`src/rtl/rx_serial_paralelo.sv`:
```
// Serial-to-parallel receiver: MSB-first bit stream, comma-based byte alignment,
// lock after LOCK_COUNT consecutive aligned commas, then one byte per DATA_W clocks.
module rx_serial_paralelo #(
   parameter int unsigned          DATA_W     = 8,
   parameter logic [DATA_W-1:0]    COMMA      = 8'hBC,
   parameter int unsigned          LOCK_COUNT = 4
) (
   input  logic              clk,
   input  logic              reset_L,
   input  logic              data_in,
   output logic [DATA_W-1:0] data_out,
   output logic              valid_out,
   output logic              byte_strobe,
   output logic              active
);

   localparam int unsigned BCW = (DATA_W > 1) ? $clog2(DATA_W) : 1;
   localparam int unsigned CCW = $clog2(LOCK_COUNT + 1);

   localparam logic [BCW-1:0] BIT_LAST = BCW'(DATA_W - 1);
   localparam logic [CCW-1:0] LOCK_C   = CCW'(LOCK_COUNT);
   localparam logic [CCW-1:0] CNT_ONE  = CCW'(1);

   typedef enum logic [1:0] {
      SEARCH = 2'd0,
      ALIGN  = 2'd1,
      ACTIVE = 2'd2
   } state_t;

   state_t              state_q,     state_d;
   logic [DATA_W-1:0]   sr_q,        sr_d;
   logic [BCW-1:0]      bit_cnt_q,   bit_cnt_d;
   logic [CCW-1:0]      comma_cnt_q, comma_cnt_d;
   logic [DATA_W-1:0]   data_out_q,  data_out_d;
   logic                valid_q,     valid_d;
   logic                strobe_q,    strobe_d;
   logic                active_q,    active_d;

   logic [DATA_W-1:0]   nxt;
   logic                byte_done;
   logic                is_comma;
   logic [BCW-1:0]      bit_cnt_inc;
   logic [CCW-1:0]      comma_cnt_inc;

   always_comb begin
      nxt           = {sr_q[DATA_W-2:0], data_in};
      is_comma      = (nxt == COMMA);
      byte_done     = (bit_cnt_q == BIT_LAST);
      bit_cnt_inc   = byte_done ? '0 : bit_cnt_q + BCW'(1);
      comma_cnt_inc = comma_cnt_q + CNT_ONE;

      sr_d        = nxt;
      state_d     = state_q;
      bit_cnt_d   = bit_cnt_q;
      comma_cnt_d = comma_cnt_q;
      data_out_d  = data_out_q;
      valid_d     = valid_q;
      strobe_d    = 1'b0;
      active_d    = active_q;

      case (state_q)
         SEARCH: begin
            // Sliding window: any comma match sets the byte boundary here.
            bit_cnt_d = '0;
            if (is_comma) begin
               comma_cnt_d = CNT_ONE;
               if (LOCK_COUNT == 1) begin
                  state_d  = ACTIVE;
                  active_d = 1'b1;
               end else begin
                  state_d = ALIGN;
               end
            end
         end

         ALIGN: begin
            bit_cnt_d = bit_cnt_inc;
            if (byte_done) begin
               if (is_comma) begin
                  if (comma_cnt_q != LOCK_C) begin
                     comma_cnt_d = comma_cnt_inc;
                  end
                  if (comma_cnt_inc == LOCK_C) begin
                     state_d  = ACTIVE;
                     active_d = 1'b1;
                  end
               end else begin
                  // A non-comma on the boundary discards all partial lock progress.
                  state_d     = SEARCH;
                  comma_cnt_d = '0;
                  bit_cnt_d   = '0;
               end
            end
         end

         ACTIVE: begin
            bit_cnt_d = bit_cnt_inc;
            if (byte_done) begin
               data_out_d = nxt;
               valid_d    = !is_comma;
               strobe_d   = 1'b1;
            end
         end

         default: begin
            state_d     = SEARCH;
            bit_cnt_d   = '0;
            comma_cnt_d = '0;
         end
      endcase
   end

   always_ff @(posedge clk or negedge reset_L) begin
      if (!reset_L) begin
         state_q     <= SEARCH;
         sr_q        <= '0;
         bit_cnt_q   <= '0;
         comma_cnt_q <= '0;
         data_out_q  <= '0;
         valid_q     <= 1'b0;
         strobe_q    <= 1'b0;
         active_q    <= 1'b0;
      end else begin
         state_q     <= state_d;
         sr_q        <= sr_d;
         bit_cnt_q   <= bit_cnt_d;
         comma_cnt_q <= comma_cnt_d;
         data_out_q  <= data_out_d;
         valid_q     <= valid_d;
         strobe_q    <= strobe_d;
         active_q    <= active_d;
      end
   end

   assign data_out    = data_out_q;
   assign valid_out   = valid_q;
   assign byte_strobe = strobe_q;
   assign active      = active_q;

endmodule

```
`config.mk`:
```
export PLATFORM = asap7
export DESIGN_NAME = rx_serial_paralelo
export DESIGN_NICKNAME = d
export VERILOG_FILES = /design/src/rtl/rx_serial_paralelo.sv
export SDC_FILE = /design/constraint.sdc
export NUM_CORES = 1
export LEC_CHECK = 0
export ABC_CLOCK_PERIOD_IN_PS = 750
export BUFFER_PORTS_ARGS = -buffer_cell BUFx2_ASAP7_75t_R
export CAP_MARGIN = 0
export CELL_PAD_IN_SITES_DETAIL_PLACEMENT = 1
export CELL_PAD_IN_SITES_GLOBAL_PLACEMENT = 2
export CORE_MARGIN = 1
export CORE_UTILIZATION = 35
export CORNER = TC
export CTS_CLUSTER_SIZE = 24
export DETAILED_ROUTE_END_ITERATION = 8
export PLACE_DENSITY_LB_ADDON = 0.1
export SLEW_MARGIN = 40
export SYNTH_ARGS = -nofsm -noshare
export SYNTH_HDL_FRONTEND = slang
export SYNTH_SLANG_ARGS = --single-unit
```
`constraint.sdc`:
```
# times in ps, capacitances in fF
create_clock -name clk -period 750 [get_ports clk]
set_clock_uncertainty 20 [all_clocks]
set_input_delay 37.5 -clock clk [delete_from_list [all_inputs] [get_ports clk]]
set_output_delay 37.5 -clock clk [all_outputs]
set_load 0.5 [all_outputs]
```
# Word-level counts from Yosys, hierarchy flattened

Index checks and enable logic that the tools add are counted.
Widths: inputs -> output; s select.

$add $sub $neg: 2
$mul: 0
Divide/modulo/power cells: 0
Order comparisons: 0
Eq/ne operators: 10
Shift operators: 0
Mux-type cells: 16
Bitwise gates (word level): 1
Reductions and logical operators: 6

Operator list:

| kind                | count |
|---|---|
| $mux 3              | 7 |
| $reduce_and 4->1    | 3 |
| $ne 3x3->1 const B  | 3 |
| $pmux 3 s3          | 1 |
| $eq 8x8->1 const B  | 1 |
| $mux 2              | 4 |
| $add 3x1->3 const B | 2 |
| $eq 3x3->1 const B  | 2 |
| $pmux 2 s3          | 1 |
| $pmux 3 s2          | 1 |
| $ne 2x2->1 const B  | 2 |
| $eq 2x1->1 const B  | 1 |
| $eq 2x2->1 const B  | 1 |
| $logic_not 2->1     | 1 |
| $mux 1              | 2 |
| $reduce_and 2->1    | 1 |
| $logic_not 1->1     | 1 |
| $not 1->1           | 1 |

Flip-flop bits (word level): 26
Latch bits: 0
Memory bits (writable): 0
Bits in read-only memories: 0
Input bits: 3
Output and inout port bits: 11
Memories kept: 0

# Depth between registers and ports, before layout

Gate-level depths: netlist (run 1).

Depth after elaboration: 6
Mapped depth: 6
Mapped depth without buffers: 5

# Worst setup path after synthesis (run 1)

Ideal clock, no wire load.

Kind: register to register
Start: reg sr_q[1]
End: reg state_q[1]
Library setup time: 27.8 ps
Arrival time: 241.5 ps
Data required time: 702.2 ps
Slack: 460.7 ps
Stages on the path, launching flop included: 6
Buffers on the path: 1
Period minus slack after synthesis: 289.3 ps
Path through: DFFASRHQNx1 OR4x1 OR5x1 BUFx6f OR4x1 OAI21x1

Longest elaborated chain between the ends: 4
Elaborated cells between the ends (all ways): 7

RTL lines:

| item                   | RTL line | RTL |
|---|---|---|
| start, declared        | 31       | `logic [DATA_W-1:0] sr_q, sr_d;` |
| start signal, assigned | 125      | `sr_q <= sr_d;` |
| $eq 8x8->1 *           | 47       | `is_comma = (nxt == COMMA);` |
| $mux 2                 | 79       | `if (is_comma) begin` |
| $mux 2                 | 78       | `if (byte_done) begin` |
| $pmux 2 s3             | 61       | `case (state_q)` |
| end signal, assigned   | 124      | `state_q <= state_d;` |
| end, declared          | 30       | `state_t state_q, state_d;` |

Mark *: on every way between the ends. The rest lies on a longest branch, timed or not. The select of a mux whose other input is x is not followed.
A chain may end at the register's enable or synchronous reset.

# Worst setup path after layout (run 1)

Start: reg sr_q[2]
End: reg active_q, in the netlist active

Longest elaborated chain between the ends: 2

RTL lines:

| item                              | RTL line | RTL |
|---|---|---|
| $eq 8x8->1                        | 47       |  |
| $reduce_and 4->1 (no source line) | --       |  |
| end signal, assigned              | 131      | `active_q <= active_d;` |
| end, declared                     | 37       | `logic active_q, active_d;` |

No other way between the ends.

==> flow_summary.yaml, run 1 <==
outcome:
  outcome: "completed"
floorplan:
  io_pins: 14
  chipHeight_um: 9.002
  fp-row-count: 25
  placeableCoreArea_um2: 47.02
  floorplan.die.width_um: 9.002
  initial_core_util_pct: 36.50
  die-area_um2: 81.04
grt:
  first_global_vias: 1094
  grt_first_pass_wirelength_um: 491
  grt-ovfl-total: 0
  grt_use_total_pct: 4.899
  grt_max_degree: 27
worst_setup_path:
  critical_path_class: "reg2reg"
  worst-endpoint-arrival_ps: 341
  reg2reg_from: "sr_q[2]"
  worst_r2r_path_depth: 4
  critPathMaxStageDelay_ps: 90
  worst_r2r_endpoint: "active"
  r2r_setup_slack_ps: 424
  required_ps: 765
  setup.worst_path.end_class: "flop"
  worst_path_most_repeated_cell: "OR4x1_ASAP7_75t_R"
  critical_path.slowest_cell: "OR5x1_ASAP7_75t_R"
  path_max_fanout: 11
  chain_of_cells_forming_the_critical_path: "OR4x1, OR5x1, OR4x1, NAND2x2"
  worstSetupStartpointType: "flop"
synth:
  synth_flop_cell: "DFFASRHQNx1_ASAP7_75t_R"
  synth-seq-cells: 26
  synth_most_common_cell: "DFFASRHQNx1_ASAP7_75t_R"
  mappedNetlistArea_um2: 17.16
  async_reset_ff_share_pct: 100.0
  yosys.area.top_type: "DFFASRHQNx1_ASAP7_75t_R"
  synth_seq_area_share_pct: 57.43
  avgSynthCellArea_um2: 0.1560
  synth_top_cell_area_share_pct: 57.43
  synthesis.instances: 110
  yosys-top-cells-area: "DFFASRHQNx1_ASAP7_75t_R, NAND2x1_ASAP7_75t_R, INVx1_ASAP7_75t_R"
  synth-warning-count: 1
  synth.distinct_cells: 25
  synth.cells.most_frequent: "DFFASRHQNx1_ASAP7_75t_R, INVx1_ASAP7_75t_R, NAND2x1_ASAP7_75t_R"
finish:
  flow.area_growth_from_synthesis_pct: 22.43
  final.fill_count: 324
  drive_gt1_share_pct: 27.27
  antennaDiodeCount: 0
  post_layout_nonfiller_instances: 204
  num-nets-final: 158
  postLayoutCoreUtil_pct: 44.68
detailed_routing:
  antenna_violating_nets_post_route: 0
  detailedRoute.firstPassIterationCount: 2
  route.final.wire_length_um: 282
  routed-wl-m4_um: 17
  vias: 1020
  wl_per_cell_um: 1.382
  vias_per_cell: 5.000
  route.layer.m2.wl_um: 118
  detailroute.wirelength.m3_um: 138
  drc: 0
  initialDrtViolationCount: 9
clock_network:
  cts_tree: "built"
  cts_buffers: 3
  max-clock-path-buffers: 2
  clock_tree.root_cell: "BUFx2_ASAP7_75t_R"
  clkTransAtPathRegs_ps: 47
  cts-htree-levels: 1
  clkSinkCount: 26
  worst_skew_pair.late_latency_ps: 53
  cts_post_setup_buffers_inserted: 0
place:
  place_ws_ps: 429.3
  place.detailed.hpwl_um: 198.2
  gp_congestion: 0.5019
  dp_cells: 195
  buffer_ports.inserted: 13
sta:
  rsz0062_at_grt: "false"
  timing_worst_slew_pin_value_ps: 112.1
  maxClockFrequency_mhz: 3065
  timing.final.hold_violations: 0
  final_period_minus_worst_setup_slack_ps: 326.2
  tns_ps: 0
  final_critical_path_setup_slack_ps: 423.8
  setup_viol: 0
  slew_headroom_pct: 64.97
  maxSlewViolCount: 0
  timing.final.crit_share_pct: 43.50
pwr:
  post-layout-total-power_w: 0.00005723
  irDropWorstVdd_mv: 0.6022
  power_density_nw_per_um2: 2724
  leakagePower_nw: 12.79
flow_run:
  cap_violations: 0
min_path:
  hp-class: "in2async"
-- cell usage in the layout, fill, tap and decap left out, drive strengths merged, types with 2 or more instances in the layout --
master     instances
INV               25
OA211              2
NOR3               5
AND3               2
DFFASRHQN         26
OA21               8
OR4                2
XOR2               2
BUF               21
OR2                2
AO21               2
OR3                5
NOR2               2
OAI21              2
NAND2             14
AND2               4
TIEHI             26
-- power by group --
group          switching (W)  internal, W
Sequential        0.00000107    0.0000326
Clock              0.0000130   0.00000476
Combinational     0.00000341   0.00000239
-- worst max-delay path by stage --
| stage | startpoint | endpoint | slack, ps | cells after the start |
|---|---|---|---|---|
| after global placement | sr_q[1] | active | 434 | 4 |
| after detailed placement | sr_q[2] | active | 429 | 4 |
| final | sr_q[2] | active | 424 | 4 |
| after CTS | sr_q[2] | active | 424 | 4 |
| after global routing | sr_q[2] | active | 414 | 4 |
| after floorplan | sr_q[1] | state_q[1] | 461 | 5 |
-- worst max-delay path: cells and delay by family (launching register included) --
family / cells / cell delay (ps)
flops: 1 / 79
simple gates: 4 / 208
-- timing repair --
| item | 4_1_cts | 5_1_grt |
|---|---|---|
| hold endpoints to repair | 28 | 0 |
| gates resized for setup | 0 | 0 |
| hold buffers | 5 | 0 |
-- state kept, by name, indices dropped and copies added (netlist names) --
register	cells
data_out	8
state_q	2
sr_q	7
byte_strobe	1
bit_cnt_q	3
active	1
comma_cnt_q	3
valid_out	1
-- kinds of logic after synthesis --
family	synth area share (%)
buf+inv	7.986
other cells	0.2549
simple gates	22.26
compound gates	10.20
flops	57.43
xor+xnor	1.869
-- cell type report --
cell class	instances	area, um^2	area share [%]
multi-input cells	56	5.890	28.04
clock inverters	1	0.07290	0.3470
clock buffers	3	0.2187	1.041
repair buffers	18	1.312	6.246
inverters	24	1.064	5.066
well taps	50	1.458	6.940
flip-flops and latches	26	9.856	46.91
tie cells	26	1.137	5.413
-- layer usage --
metal  global-route usage (%)  share of wire, %
M3                      9.952                49
M7                          0                 0
M2                      10.42                42
M6                          0                 0
M4                      1.510               6.0
M5                      2.072               2.8
-- metrics by stage --
| stage | cell area, um^2 | hold slack, ps |
|---|---|---|
| after floorplan | 18.25 | -3.663 |
| after global placement | 20.35 | 25.90 |
| after detailed placement | 20.35 | 26.28 |
| after CTS | 21.01 | 7.020 |
| after global routing | 21.01 | 7.552 |
| final | 21.01 | 5.764 |
No activity file was read; power rests on OpenSTA's default activity.
==> run 2: changes to the inputs <==
ABC_AREA = 1   (was not set)
ABC_CLOCK_PERIOD_IN_PS = 280   (was 750)
clock period = 280 ps   (was 750 ps; I/O delays follow)
==> run 2 against run 1 <==
Compared with the run above: register-to-register slack worse by 410 ps; sequential share of layout area is 5.4 points lower; critical path depth is 3 higher; cell area is 13% higher; largest power group unchanged.
==> flow_summary.yaml, run 2 <==
outcome:
  outcome: "completed"
worst_setup_path:
  required_ps: 296
  critical_path_class: "reg2reg"
  path_max_fanout: 6
  worst_r2r_path_depth: 7
  setup.worst_path.end_class: "flop"
  worst_r2r_endpoint: "comma_cnt_q[2]"
  r2r_setup_slack_ps: 17
  worstSetupStartpointType: "flop"
  worst-endpoint-arrival_ps: 280
  reg2reg_from: "sr_q[6]"
finish:
  post_layout_nonfiller_instances: 234
  flow.area_growth_from_synthesis_pct: 22.94
  antennaDiodeCount: 0
  mostFrequentLayoutCells: "INVx1_ASAP7_75t_R, DFFASRHQNx1_ASAP7_75t_R, TIEHIx1_ASAP7_75t_R"
  num-nets-final: 184
  final.fill_count: 368
  drive_gt1_share_pct: 28.33
  largest_register_ff_count: 8
  postLayoutCoreUtil_pct: 44.04
synth:
  async_reset_ff_share_pct: 100.0
  synth-warning-count: 1
  synth_seq_area_share_pct: 51.02
  yosys-top-cells-area: "DFFASRHQNx1_ASAP7_75t_R, NOR2x1_ASAP7_75t_R, INVx1_ASAP7_75t_R"
  synth-seq-cells: 26
  synth_top_cell_area_share_pct: 51.02
  avgSynthCellArea_um2: 0.1486
  mappedNetlistArea_um2: 19.32
  yosys.area.top_type: "DFFASRHQNx1_ASAP7_75t_R"
  synth.distinct_cells: 21
  synthesis.instances: 130
  synth.cells.most_frequent: "DFFASRHQNx1_ASAP7_75t_R, INVx1_ASAP7_75t_R, NOR2x1_ASAP7_75t_R"
  synth_flop_cell: "DFFASRHQNx1_ASAP7_75t_R"
place:
  gp_congestion: 0.5105
  buffer_ports.inserted: 13
  dp_cells: 222
  place.detailed.hpwl_um: 226
grt:
  global_route.usage.m3_pct: 8.987
  global_route_track_usage_on_m4_pct: 1.584
  grt_use_total_pct: 4.689
  top_usage_layer: "M2"
  grt_first_pass_wirelength_um: 529
  first_global_vias: 1188
  grt-ovfl-total: 0
  grt_max_degree: 27
  grtUsagem2_pct: 10.72
detailed_routing:
  vias: 1139
  initialDrtViolationCount: 19
  wl_per_cell_um: 1.265
  antenna_violating_nets_post_route: 0
  vias_per_cell: 4.868
  detailedRoute.firstPassIterationCount: 2
  drc: 0
  route.final.wire_length_um: 296
clock_network:
  cts_post_setup_buffers_inserted: 0
  clkSinkCount: 26
  post_cts_hold_buffer_count: 8
  worst_skew_pair.late_latency_ps: 53
  clkTransAtPathRegs_ps: 48
  cts_buffers: 3
  cts_tree: "built"
  cts_resized: 0
  clock_tree.root_cell: "BUFx2_ASAP7_75t_R"
  cts-htree-levels: 1
  max-clock-path-buffers: 2
pwr:
  part_of_the_total_power_dissipated_in_combinational_logic_pct: 10.9
  intPower_w: 0.0001010
  power_density_nw_per_um2: 6254
  clock_power_share_pct: 32.1
  switching_portion_of_total_power_pct: 32.01
  power_frac_seq_pct: 56.9
  irDropWorstVdd_mv: 1.710
  leakagePower_nw: 15.44
  netSwitchingPower_w: 0.00004755
floorplan:
  die-area_um2: 88.91
  placeableCoreArea_um2: 53.93
  chipHeight_um: 9.429
  io_pins: 14
  floorplan.die.width_um: 9.429
  fp-row-count: 27
  initial_core_util_pct: 35.82
sta:
  timing_worst_slew_pin_value_ps: 114.7
  setup_viol: 0
  timing.final.hold_violations: 0
  final_period_minus_worst_setup_slack_ps: 263.4
  hold_ws_ps: 7.697
  rsz0062_at_grt: "false"
  maxSlewViolCount: 0
  timing.final.crit_share_pct: 94.09
  slew_headroom_pct: 64.17
  maxClockFrequency_mhz: 3796
  tns_ps: 0
min_path:
  hp-class: "in2reg"
  hold_path_end: "sr_q[0]"
  timing.hold.worst_path_depth: 5
  hp-start: "data_in"
flow_run:
  cap_violations: 0
[run 2: cell types whose count changed in the layout (fill, tap and decap cells not counted), sizes merged, moves of 4 or more]
cell | before | now
NOR2 | 2 | 21
OAI21 | 2 | 6
BUF | 21 | 25
AO21 | 2 | 10
OA21 | 8 | 2
OR3 | 5 | 0
INV | 25 | 32
AOI21 | 0 | 4
[run 2: worst max-delay path, stage by stage (launching register included)]
cell,delay (ps)
DFFASRHQNx1_ASAP7_75t_R,78
NOR2x2_ASAP7_75t_R,20
AND2x4_ASAP7_75t_R,23
NAND2x2_ASAP7_75t_R,20
OAI21x1_ASAP7_75t_R,33
INVx3_ASAP7_75t_R,21
OAI21x1_ASAP7_75t_R,15
NAND2x2_ASAP7_75t_R,14
[run 2: cells by family (layout without fill, tap and decap cells)]
family | after synthesis | count (layout) | share of synthesized area [%]
other | 1 | 26 | 0.2264
buffers and inverters | 32 | 57 | 8.302
xor gates and xnor gates | 2 | 2 | 1.660
DFF | 26 | 26 | 51.02
AOI/OAI and AO/OA | 22 | 22 | 11.62
and+or+nand+nor | 47 | 47 | 27.17
[run 2: metal layers]
metal | vias up | wire (um)
M3 | 27 | 142
M1 | 460 | -
M4 | 9 | 13
M2 | 643 | 132
M7 | - | 0
M6 | 0 | 0
M5 | 0 | 7
[run 2: worst max path at each step]
stage / depth (start not counted) / endpoint / startpoint / slack, ps
floorplan: 7 / comma_cnt_q[2] / sr_q[6] / 37
global placement: 7 / comma_cnt_q[2] / sr_q[6] / 27
detailed placement: 7 / comma_cnt_q[2] / sr_q[6] / 23
CTS: 7 / comma_cnt_q[2] / sr_q[6] / 16
global route: 7 / comma_cnt_q[2] / sr_q[6] / 8
finish: 7 / comma_cnt_q[2] / sr_q[6] / 17
[run 2: power groups by stage]
stage | logic (W) | clock network, W | registers [W]
3_5_place_dp | 0.0000145 | 0 | 0.0000875
4_1_cts | 0.0000164 | 0.0000500 | 0.0000846
2_1_floorplan | 0.00000914 | 0 | 0.0000872
5_1_grt | 0.0000175 | 0.0000535 | 0.0000848
6_report | 0.0000163 | 0.0000477 | 0.0000846
3_3_place_gp | 0.0000144 | 0 | 0.0000875
[run 2: cell type report]
class | count | area [um^2] | share of cell area (%)
clock inverters | 1 | 0.07290 | 0.3069
flip-flops and latches | 26 | 9.856 | 41.50
multi-input cells | 71 | 7.815 | 32.90
clock buffers | 3 | 0.2187 | 0.9208
inverters | 31 | 1.458 | 6.139
repair buffers | 22 | 1.618 | 6.814
well taps | 54 | 1.575 | 6.630
tie cells | 26 | 1.137 | 4.788
[run 2: stage by stage]
stage	instance area, um^2	setup slack (ps)	power (W)
after floorplan	20.41	36.53	0.00009639
after global placement	22.88	26.95	0.0001019
after detailed placement	22.88	23.04	0.0001021
after CTS	23.75	15.77	0.0001510
after global routing	23.75	7.513	0.0001558
final	23.75	16.56	0.0001485
==> run 3: changes to the inputs <==
PLACE_DENSITY_LB_ADDON = 0.2   (was 0.1)
==> run 3 against run 2 <==
Compared with the run above: critical path depth unchanged; highest routed layer unchanged; count of clock-buffer cells in the layout is the same; combinational power hardly changed; largest power group unchanged; cell count unchanged; clock power is essentially flat; cell area unchanged.
==> flow_summary.yaml, run 3 (same netlist as run 2, synthesis figures left out) <==
clock_network:
  clkTransAtPathRegs_ps: 45
  cts_post_setup_buffers_inserted: 0
  clock_tree.root_cell: "BUFx2_ASAP7_75t_R"
  cts_tree: "built"
  cts-htree-levels: 1
  cts_resized: 0
  max-clock-path-buffers: 2
  post_cts_hold_buffer_count: 8
  cts_buffers: 3
  worst_skew_pair.late_latency_ps: 52
  clkSinkCount: 26
worst_setup_path:
  critical_path_class: "reg2reg"
  worst-endpoint-arrival_ps: 278
  worst_path_dominant_cell_family: "flip-flops"
  path_max_fanout: 6
  setup.worst_path.end_class: "flop"
  cp.buffers_inverters: 1
  chain_of_cells_forming_the_critical_path: "NOR2x2, AND2x4, NAND2x2, OAI21x1, INVx3, OAI21x1, NAND2x2"
  required_ps: 298
  worstSetupStartpointType: "flop"
  critical_path.slowest_cell: "DFFASRHQNx1_ASAP7_75t_R"
  critPathMaxStageDelay_ps: 78
sta:
  timing.final.hold_violations: 0
  final_critical_path_setup_slack_ps: 19.77
  maxSlewViolCount: 0
  tns_ps: 0
  final_period_minus_worst_setup_slack_ps: 260.2
  timing_worst_slew_pin_value_ps: 114.1
  slew_headroom_pct: 64.35
  maxClockFrequency_mhz: 3843
  rsz0062_at_grt: "false"
  timing.final.crit_share_pct: 92.94
  setup_viol: 0
detailed_routing:
  vias_per_cell: 4.850
  initialDrtViolationCount: 10
  detailedRoute.firstPassIterationCount: 3
  wl_per_cell_um: 1.286
  drc: 0
  vias: 1135
  route.final.wire_length_um: 301
  antenna_violating_nets_post_route: 0
place:
  gp_congestion: 0.4974
  dp_cells: 222
  postPlaceCellArea_um2: 22.88
  place_ws_ps: 22.56
  buffer_ports.inserted: 13
  place.detailed.hpwl_um: 233.5
grt:
  global_route_track_usage_on_m4_pct: 1.490
  first_global_vias: 1177
  grt-ovfl-total: 0
  grt_max_degree: 27
  top_usage_layer: "M2"
  grtUsagem2_pct: 10.25
  grt_use_total_pct: 4.680
  global_route.usage.m3_pct: 9.058
  grt_first_pass_wirelength_um: 525
pwr:
  power_density_nw_per_um2: 6266
  irDropWorstVdd_mv: 1.531
  leakagePower_nw: 15.44
floorplan:
  die-area_um2: 88.91
  placeableCoreArea_um2: 53.93
  initial_core_util_pct: 35.82
  fp-row-count: 27
  io_pins: 14
  floorplan.die.width_um: 9.429
  chipHeight_um: 9.429
outcome:
  outcome: "completed"
finish:
  post_layout_nonfiller_instances: 234
  mostFrequentLayoutCells: "INVx1_ASAP7_75t_R, DFFASRHQNx1_ASAP7_75t_R, TIEHIx1_ASAP7_75t_R"
  flow.area_growth_from_synthesis_pct: 22.94
  num-nets-final: 184
  largest_register_ff_count: 8
  drive_gt1_share_pct: 28.33
  final_area_um2: 23.75
  antennaDiodeCount: 0
  final.fill_count: 339
flow_run:
  cap_violations: 0
min_path:
  hp-class: "in2reg"
-- run 3: cell counts in the layout (fill, tap and decap cells not counted) --
No cell type changed its count.
-- run 3: stage by stage --
step	total power, W	hold slack (ps)	util, %
after floorplan	0.00009639	-27.16	-
after global placement	0.0001018	3.744	42.42
after detailed placement	0.0001021	3.939	42.42
after CTS	0.0001501	4.604	44.04
after global routing	0.0001543	6.666	44.04
final	0.0001488	7.976	44.04
-- run 3: final cells by class --
class | instances | area [um^2] | share of cell area, %
well taps | 54 | 1.575 | 6.630
clock inverters | 1 | 0.07290 | 0.3069
multi-input cells | 71 | 7.815 | 32.90
clock buffers | 3 | 0.2187 | 0.9208
tie cells | 26 | 1.137 | 4.788
inverters | 31 | 1.458 | 6.139
flip-flops and latches | 26 | 9.856 | 41.50
repair buffers | 22 | 1.618 | 6.814
-- run 3: worst reg2reg max path: cells and delay by family, from the launching register on --
family | cells | stage delay (ps)
AND/OR/NAND/NOR | 4 | 78
flip-flops | 1 | 78
AO/OA/AOI/OAI | 2 | 49
buffers and inverters | 1 | 22
-- run 3: path summary, 6_finish.rpt --
path | startpoint | end | slack (ps) | cells after the start
worst max register to register | sr_q[6] | comma_cnt_q[2] | 20 | 7
worst min-delay path | data_in | sr_q[0] | 8 | 5
min in group asynchronous | reset_L | data_out[1] | 14 | 5
max in group asynchronous | reset_L | state_q[1] | 197 | 5
worst min register to register | sr_q[3] | sr_q[4] | 36 | 1
worst max-delay path | sr_q[6] | comma_cnt_q[2] | 20 | 7
-- run 3: routing by layer --
metal  wire, um  vias to the layer above  share of wire [%]
M7            0                        -                  0
M6            0                        0                  0
M5            9                        0                3.0
M4           17                        9                5.6
M3          146                       34                 49
M2          127                      632                 42
M1            -                      460                  -
-- run 3: power by group --
part,switching (W),internal (W)
Sequential,0.00000311,0.0000815
Clock,0.0000352,0.0000128
Combinational,0.00000954,0.00000671
Total,0.0000478,0.000101
